===== config.mk =====
export PLATFORM = asap7
export DESIGN_NAME = neuron_mac_serial
export DESIGN_NICKNAME = d
export VERILOG_FILES = /design/src/rtl/neuron_mac_serial.sv
export SDC_FILE = /design/constraint.sdc
export NUM_CORES = 1
export LEC_CHECK = 0
export ABC_AREA = 1
export CORE_MARGIN = 1.5
export CORE_UTILIZATION = 32
export CORNER = WC
export DETAILED_ROUTE_END_ITERATION = 12
export DONT_BUFFER_PORTS = 1
export HOLD_SLACK_MARGIN = 5.0
export PLACE_DENSITY_LB_ADDON = 0.12
export SETUP_SLACK_MARGIN = 20.0
export SLEW_MARGIN = 20
export SYNTH_ARGS = -nofsm -noshare
export SYNTH_HDL_FRONTEND = slang
export SYNTH_SLANG_ARGS = --single-unit

===== constraint.sdc =====
# times in ps, capacitances in fF
create_clock -name clk -period 2790 [get_ports clk]
set_input_delay 0 -clock clk [delete_from_list [all_inputs] [get_ports clk]]
set_output_delay 0 -clock clk [all_outputs]
set_load 0.5 [all_outputs]

===== src/rtl/neuron_mac_serial.sv =====
// Serial Q4.4 MAC neuron: accumulates N_INPUTS x*w beats plus bias, emits saturated z_value.
// Latency: out_valid rises the cycle after the last beat; in_ready drops while a result waits on out_ready.
module neuron_mac_serial #(
   parameter int N_INPUTS = 2,
   parameter int DATA_W   = 8,
   parameter int FRAC_W   = 4,
   parameter int ACC_W    = 20
) (
   input  logic              clk,
   input  logic              rst,
   input  logic              in_valid,
   output logic              in_ready,
   input  logic [DATA_W-1:0] x_data,
   input  logic [DATA_W-1:0] w_data,
   input  logic [DATA_W-1:0] bias,
   output logic              out_valid,
   input  logic              out_ready,
   output logic [DATA_W-1:0] z_value,
   output logic              sat
);

   localparam int CNT_W = (N_INPUTS > 1) ? $clog2(N_INPUTS) : 1;
   localparam logic [CNT_W-1:0] LAST = CNT_W'(N_INPUTS - 1);
   localparam logic signed [ACC_W-1:0] ZMAX = ACC_W'((2 ** (DATA_W - 1)) - 1);
   localparam logic signed [ACC_W-1:0] ZMIN = ~ZMAX;

   typedef enum logic {ACC, DONE} state_t;

   state_t                   state;
   logic [CNT_W-1:0]         cnt;
   logic signed [ACC_W-1:0]  acc;

   logic signed [2*DATA_W-1:0] prod;
   logic signed [ACC_W-1:0]    prod_ext;
   logic signed [ACC_W-1:0]    bias_ext;
   logic signed [ACC_W-1:0]    acc_next;
   logic signed [ACC_W-1:0]    full;
   logic                       clip_hi;
   logic                       clip_lo;
   logic [DATA_W-1:0]          z_next;

   assign prod     = $signed(x_data) * $signed(w_data);
   assign prod_ext = {{(ACC_W - 2*DATA_W){prod[2*DATA_W-1]}}, prod};
   // Bias is aligned to the Q8.8 product scale before it seeds the sum.
   assign bias_ext = {{(ACC_W - DATA_W - FRAC_W){bias[DATA_W-1]}}, bias, {FRAC_W{1'b0}}};
   assign acc_next = ((cnt == '0) ? bias_ext : acc) + prod_ext;
   assign full     = acc_next >>> FRAC_W;
   assign clip_hi  = (full > ZMAX);
   assign clip_lo  = (full < ZMIN);
   assign z_next   = clip_hi ? ZMAX[DATA_W-1:0] :
                     clip_lo ? ZMIN[DATA_W-1:0] : full[DATA_W-1:0];

   always_ff @(posedge clk or negedge rst) begin
      if (!rst) begin
         state     <= ACC;
         cnt       <= '0;
         acc       <= '0;
         in_ready  <= 1'b1;
         out_valid <= 1'b0;
         z_value   <= '0;
         sat       <= 1'b0;
      end else begin
         case (state)
            ACC: begin
               if (in_valid) begin
                  acc <= acc_next;
                  if (cnt == LAST) begin
                     cnt       <= '0;
                     z_value   <= z_next;
                     sat       <= clip_hi | clip_lo;
                     state     <= DONE;
                     in_ready  <= 1'b0;
                     out_valid <= 1'b1;
                  end else begin
                     cnt <= cnt + CNT_W'(1);
                  end
               end
            end
            DONE: begin
               if (out_ready) begin
                  state     <= ACC;
                  in_ready  <= 1'b1;
                  out_valid <= 1'b0;
               end
            end
            default: state <= ACC;
         endcase
      end
   end

endmodule


==> results of run 1 <==
==> path summary, 6_finish.rpt <==
path	endpoint	from	cells after the start
max in group asynchronous	acc[5]$_DFFE_PN0P_	rst	6
max reg2reg	sat$_DFFE_PN0P_	cnt$_DFFE_PN0P_	29
min reg2reg	out_valid$_DFFE_PN0P_	out_valid$_DFFE_PN0P_	1
min	in_ready$_DFFE_PN1P_	rst	6
min in group clk	z_value[6]$_DFFE_PN0P_	in_valid	4
max	sat$_DFFE_PN0P_	cnt$_DFFE_PN0P_	29
==> registers in the layout (all words and copies together), names as in the netlist <==
signal,flops
acc,20
z_value,8
cnt,1
in_ready,1
out_valid,1
sat,1
state,1
==> cell families (layout without fill, tap and decap cells) <==
kind of cell	Yosys count	in the layout
other	1	33
buffers and inverters	179	183
adders and majority gates	66	66
and+or+nand+nor	236	236
AOI/OAI and AO/OA	154	154
DFF	33	33
xor gates and xnor gates	69	69
==> critical path, delay by kind of cell (launching register included) <==
| kind | cells | cell delay, ps |
|---|---|---|
| adder cells (fa/ha/maj) | 4 | 362 |
| XOR/XNOR | 1 | 58 |
| flip-flops | 1 | 84 |
| AO/OA/AOI/OAI | 8 | 253 |
| AND/OR/NAND/NOR | 10 | 363 |
| buffers and inverters | 6 | 263 |
==> per-stage QoR <==
stage / cells / utilization / hold WS, ps
2_1_floorplan: 770 / - / -42.8
3_3_place_gp: 863 / 0.338 / -37.7
3_5_place_dp: 865 / 0.340 / -36.3
4_1_cts: 892 / 0.349 / 5.26
5_1_grt: 892 / 0.349 / 5.47
6_report: 892 / 0.349 / 5.23
==> final cells by class <==
class                   instances  area (sq um)  area share
multi-input cells             525          63.4       0.702
flip-flops and latches         33          12.5       0.138
inverters                     152          6.68      0.0739
well taps                     118          3.44      0.0381
repair buffers                 23          1.88      0.0208
tie cells                      33          1.44      0.0160
clock buffers                   7         0.919      0.0102
clock inverters                 1        0.0875    0.000968
==> cell usage in the layout (no fill, tap or decap), types with 2 or more instances in the layout <==
cell,Yosys,final
INVx1,151,151
NOR2x1,66,66
FAx1,65,65
NAND2x1,63,63
AND2x2,60,60
AO21x1,57,57
XOR2x2,51,51
OAI21x1,44,44
AOI21x1,36,36
DFFASRHQNx1,33,33
TIEHIx1,1,33
BUFx2,23,21
XNOR2x2,16,16
NAND3x1,15,15
OA21x2,14,14
AND3x1,11,11
NOR3x1,6,6
NAND2x2,5,5
BUFx4,0,5
OR2x2,4,4
OR3x1,3,3
BUFx10,0,3
AO32x1,2,2
==> what timing repair did <==
action	in CTS	in global routing
hold buffers	19	0
hold endpoints to repair	51	0
resized for setup	0	0
==> metal layers <==
metal,vias to the layer above,GRT usage,routed length (microns)
M2,3218,0.131,654
M3,205,0.135,951
M4,34,0.0126,95
M1,2135,-,-
M6,0,0,0
M5,0,0.00791,40
M7,-,0,0
==> results.yml, run 1 <==
cts:
  clock_latency_ps: 82
  cts-root-buf: "BUFx4"
  cts_setup_buffers: 0
  cts.sink_count: 33
  cts_htree_levels: 2
  clockBufferDepth: 2
  tritoncts: "done"
  clkTransAtPathRegs_ps: 35
  numCtsBuffers: 5
yosys:
  avgSynthCellArea_sq_um: 0.115
  syn_area_sq_um: 84.8
  yosysTopAreaCell: "FAx1"
  ys_ff_latch: 33
  yosysSeqAreaShare: 0.147
  synth_fa_ha_area_frac: 0.158
  yosys_warnings: 1
  synth-simple-area-share: 0.268
  synthFlopType: "DFFASRHQNx1"
  synth_comb_area_leader: "simple AND/OR/NAND/NOR gates"
  synthTopCellsByCount: "INVx1 (151), NOR2x1 (66), FAx1 (65)"
  synth_cell_type_count: 31
  synth_xor_area_frac: 0.131
  synth-compound-area-share: 0.191
  synth_area_leaders: "FAx1 (16%), DFFASRHQNx1 (15%), XOR2x2 (9.6%)"
  synth_top_cell_area_share: 0.156
  syn_inst: 738
  ys_async_sr_fraction: 1.00
  yosys.cell_count.top_type: "INVx1"
die:
  fp-row-count: 59
  die_w_microns: 19.3
  die_height_microns: 19.3
  start_util: 0.328
  coreArea_sq_um: 259
  io_pins: 39
  die-area_sq_um: 372
sta:
  fmax_mhz: 704
  fin_crit_ps: 1420
  worst_slew_margin_rel: 0.287
  rsz0062_at_grt: "false"
  hold_viol_final: 0
  maxSlewViolCount: 0
  setup_viol_count_final: 0
  fin_skew_ps: 5.31
  fin_tns_setup_ps: 0
  tightest_slew_ps: 228
  post-route-period-util: 0.509
  fin_ws_ps: 1370
critical_path:
  crit_required_ps: 2841
  criticalPathCategory: "reg2reg"
  rrSetupSlack_ps: 1370
  setup.worst_path.end_class: "flip-flop"
  worstPathArrival_ps: 1472
  path_max_fanout: 29
  critical_path.slowest_cell: "FAx1"
  start_kind: "flip-flop"
  max_stage_delay_ps: 134
placed_design:
  hpwl_microns: 1520
  finalWeightedCongestion: 0.521
  place_ws_ps: 1365
  dpl_cell_area_sq_um: 87.9
  port_buffers: 0
routing:
  drtIter0Drc: 97
  via_per_inst: 6.27
  wl_microns: 1740
  first_pass_iters: 3
  vias: 5592
  wire_per_inst_microns: 1.95
  drc_errors: 0
  final_antenna_net_count: 0
min_path:
  min_path_type: "in2async"
global_routing:
  grt.overflow.total: 0
  track_usage: 0.0597
  grt_pass1_wl_microns: 2870
  grt_max_degree: 33
  grt_pass1_vias: 5540
run_status:
  status: "complete, no violations"
final_layout:
  num_antenna_cells: 0
  fin_area_sq_um: 90.3
  area_growth_pct: 6.48
  fillers: 1334
  fin_nets: 866
  layout-drive-gt1-share: 0.240
job:
  max-cap-violations: 0
Power of run 1 is left out: the tool's default activity adds up to more than one toggle a clock period on the data nets, which glitch-free logic cannot reach.
==> run 2: changes to the inputs <==
- clock period: 2790 -> 1408 ps (I/O delays scaled with it)
==> results.yml, run 2 (synthesis results as in run 1) <==
job:
  max-cap-violations: 0
routing:
  wire_per_inst_microns: 1.91
  final_antenna_net_count: 0
  wl_microns: 1710
  drtIter0Drc: 104
  via_per_inst: 6.19
  first_pass_iters: 4
  vias: 5549
  drc_errors: 0
final_layout:
  top_register: "acc"
  num_antenna_cells: 0
  post-route-util: 0.350
  final_common_cell: "INVx1"
  fin_nets: 871
  area_growth_pct: 6.96
  top_regs: "acc x20, z_value x8"
  fillers: 1321
  largest_reg_flops: 20
  final_cell_mix: "INVx1 (151), NOR2x1 (66), FAx1 (65)"
  layout-drive-gt1-share: 0.245
min_path:
  hold_path_depth: 5
  min_path_type: "in2reg"
  hp-start: "w_data[0]"
sta:
  tightest_slew_ps: 224
  rsz0062_at_grt: "false"
  hold_viol_final: 0
  setup_viol_count_final: 0
  fin_skew_ps: 5.39
  post-route-period-util: 0.939
  fin_tns_setup_ps: 0
  fmax_mhz: 757
  worst_slew_margin_rel: 0.299
  fin_crit_ps: 1322
  maxSlewViolCount: 0
critical_path:
  cpMostUsedCell: "INVx1"
  cp-startpoint: "cnt$_DFFE_PN0P_"
  crit_required_ps: 1457
  reg2reg_depth: 30
  start_kind: "flip-flop"
  critical_path.slowest_cell: "DFFASRHQNx1"
  path_depth: 30
  setup.worst_path.end_class: "flip-flop"
  critPathBufInv: 9
  r2r_start: "cnt$_DFFE_PN0P_"
  worstPathArrival_ps: 1371
  crit_family: "adder cells"
  max_stage_delay_ps: 112
  criticalPathCategory: "reg2reg"
  path_max_fanout: 22
cts:
  clock_latency_ps: 81
  cts_htree_levels: 2
  cts.sink_count: 33
  clkTransAtPathRegs_ps: 35
  tritoncts: "done"
  numCtsBuffers: 5
  cts-root-buf: "BUFx4"
  clockBufferDepth: 2
placed_design:
  hpwl_microns: 1510
  finalWeightedCongestion: 0.528
  port_buffers: 0
global_routing:
  grt_pass1_wl_microns: 2820
  grt_pass1_vias: 5596
  grt_max_degree: 33
  track_usage: 0.0582
  grt.overflow.total: 0
die:
  die-area_sq_um: 372
  coreArea_sq_um: 259
  io_pins: 39
  start_util: 0.328
  die_w_microns: 19.3
  die_height_microns: 19.3
  fp-row-count: 59
run_status:
  status: "complete, no violations"
[run 2: changes by cell type in the layout (fill, tap and decap cells not counted)]
| cell | previous run | this run |
|---|---|---|
| BUFx5 | 0 | 1 |
| BUFx2 | 21 | 25 |
[run 2: layout make-up]
type	count	area, sq um	share of cell area
multi-input combinational	525	63.4	0.698
sequential	33	12.5	0.138
inverter	152	6.68	0.0736
tap	118	3.44	0.0379
timing repair buffer	28	2.29	0.0252
tie	33	1.44	0.0159
clock buffer	7	0.919	0.0101
clock inverter	1	0.0875	0.000964
[run 2: tightest hold or removal path, cell delays in order]
cell	delay, ps
NAND2x1	12
OR3x1	46
INVx1	24
OR3x1	28
OAI21x1	11
[run 2: timing repair]
item | CTS | global route
hold buffers | 19 | 0
setup buffers | 0 | 1
hold endpoints to repair | 53 | 0
endpoints found under the setup margin | 0 | 8
resized for setup | 0 | 0
[run 2: per-layer routing]
layer / GRT usage / wire length [microns] / vias to the layer above
M7: 0 / 0 / -
M6: 0 / 0 / 0
M5: 0.0103 / 52 / 0
M4: 0.0106 / 69 / 34
M3: 0.130 / 924 / 140
M2: 0.129 / 667 / 3226
M1: - / - / 2149
[run 2: metrics by stage]
stage                     hold slack [ps]  worst slack, ps  instance area, sq um  instances
after CTS                            14.1             35.5                  90.3        894
after detailed placement            -38.1             43.0                  87.9        867
after floorplan                     -42.8             83.1                  86.2        770
after global routing                 18.4             20.1                  90.7        897
final                                16.6             86.2                  90.7        897
after global placement              -38.6             74.6                  87.9        867
[run 2: path summary, 6_finish.rpt]
path	slack (ps)	end
setup / recovery	86	sat$_DFFE_PN0P_
hold reg to reg	84	out_valid$_DFFE_PN0P_
max in group asynchronous	1223	acc[3]$_DFFE_PN0P_
setup reg to reg	86	sat$_DFFE_PN0P_
hold / removal	17	acc[0]$_DFFE_PN0P_
min in group asynchronous	30	in_ready$_DFFE_PN1P_
Power of run 2 is left out for the same reason.
==> run 3: changes to the inputs <==
- CTS_BUF_LIST: unset -> BUFx4_ASAP7_75t_R
==> results.yml, run 3 (synthesis results as in run 1) <==
run_status:
  status: "complete, no violations"
critical_path:
  criticalPathCategory: "reg2reg"
  worstPathArrival_ps: 1370
  timing.rr.end: "sat$_DFFE_PN0P_"
  path_max_fanout: 22
  reg2reg_depth: 30
  crit_family: "adder cells"
  critPathBufInv: 9
  crit_required_ps: 1457
  max_stage_delay_ps: 112
  setup.worst_path.end_class: "flip-flop"
  start_kind: "flip-flop"
  rrSetupSlack_ps: 88
  cpMostUsedCell: "INVx1"
  r2r_start: "cnt$_DFFE_PN0P_"
  critical_path.slowest_cell: "DFFASRHQNx1"
routing:
  first_pass_iters: 4
  drtIter0Drc: 106
  wl_microns: 1710
  drc_errors: 0
  via_per_inst: 6.16
  wire_per_inst_microns: 1.90
  vias: 5527
  final_antenna_net_count: 0
sta:
  rsz0062_at_grt: "false"
  hold_viol_final: 0
  fin_ws_ps: 87.6
  fin_tns_setup_ps: 0
  tightest_slew_ps: 224
  fin_crit_ps: 1320
  hold_slack_ps: 16.6
  fin_skew_ps: 4.99
  worst_slew_margin_rel: 0.299
  post-route-period-util: 0.938
  maxSlewViolCount: 0
  setup_viol_count_final: 0
  fmax_mhz: 757
final_layout:
  layout-drive-gt1-share: 0.245
  area_growth_pct: 6.62
  final_cell_mix: "INVx1 (151), NOR2x1 (66), FAx1 (65)"
  largest_reg_flops: 20
  top_regs: "acc x20, z_value x8"
  final_common_cell: "INVx1"
  fin_area_sq_um: 90.5
  top_register: "acc"
  num_antenna_cells: 0
  fin_nets: 871
min_path:
  min_path_type: "in2reg"
  hp-start: "w_data[0]"
  hold_path_depth: 5
  min_to: "acc[0]$_DFFE_PN0P_"
placed_design:
  dpl_cell_area_sq_um: 87.9
  hpwl_microns: 1510
  place_ws_ps: 43.0
  port_buffers: 0
  finalWeightedCongestion: 0.528
cts:
  cts_htree_levels: 2
  cts.sink_count: 33
  clkTransAtPathRegs_ps: 34
  clockBufferDepth: 2
  cts-root-buf: "BUFx4"
  cts_resized: 0
  tritoncts: "done"
  clock_latency_ps: 81
  numCtsBuffers: 5
die:
  io_pins: 39
  coreArea_sq_um: 259
  start_util: 0.328
  fp-row-count: 59
  die-area_sq_um: 372
  die_w_microns: 19.3
  die_height_microns: 19.3
global_routing:
  grt_max_degree: 33
  grt_pass1_vias: 5604
  grt.overflow.total: 0
  track_usage: 0.0581
  grt_pass1_wl_microns: 2820
job:
  max-cap-violations: 0
run 3: cell types whose count changed in the layout (fill, tap and decap cells not counted), sizes merged:
cell,delta
INV,+2
BUF,-2
run 3: tightest hold or removal path: stages:
cell     delay [ps]
NAND2x1          12
OR3x1            47
INVx1            24
OR3x1            28
OAI21x1          11
run 3: routing by layer:
layer / part of all wire / vias up / global-route usage / routed length, microns
M1: - / 2149 / - / -
M2: 0.39 / 3206 / 0.129 / 664
M3: 0.54 / 138 / 0.129 / 919
M4: 0.042 / 34 / 0.0106 / 72
M5: 0.030 / 0 / 0.0103 / 52
M6: 0 / 0 / 0 / 0
M7: 0 / - / 0 / 0
run 3: worst max path at each step:
stage | start | end | slack [ps] | depth (start not counted)
global placement | cnt$_DFFE_PN0P_ | sat$_DFFE_PN0P_ | 75 | 30
floorplan | cnt$_DFFE_PN0P_ | sat$_DFFE_PN0P_ | 83 | 30
finish | cnt$_DFFE_PN0P_ | sat$_DFFE_PN0P_ | 88 | 30
detailed placement | cnt$_DFFE_PN0P_ | sat$_DFFE_PN0P_ | 43 | 30
global route | cnt$_DFFE_PN0P_ | z_value[4]$_DFFE_PN0P_ | 20 | 30
CTS | cnt$_DFFE_PN0P_ | sat$_DFFE_PN0P_ | 35 | 30
run 3: layout make-up:
type / instances / area (sq um)
Timing Repair Buffer: 28 / 2.29
Fill cell: 1327 / 168
Clock inverter: 3 / 0.204
Tie cell: 33 / 1.44
Tap cell: 118 / 3.44
Clock buffer: 5 / 0.510
Inverter: 152 / 6.68
Multi-Input combinational cell: 525 / 63.4
Sequential cell: 33 / 12.5
run 3: what timing repair did:
item,in CTS,in global routing
endpoints found under the setup margin,0,8
hold endpoints to repair,53,0
setup buffers,0,1
hold buffers,19,0
run 3: metrics by stage:
stage	std cells	util
floorplan	770	-
finish	897	0.349
global placement	867	0.340
detailed placement	867	0.340
global route	897	0.349
CTS	894	0.348
Power of run 3 is left out for the same reason.
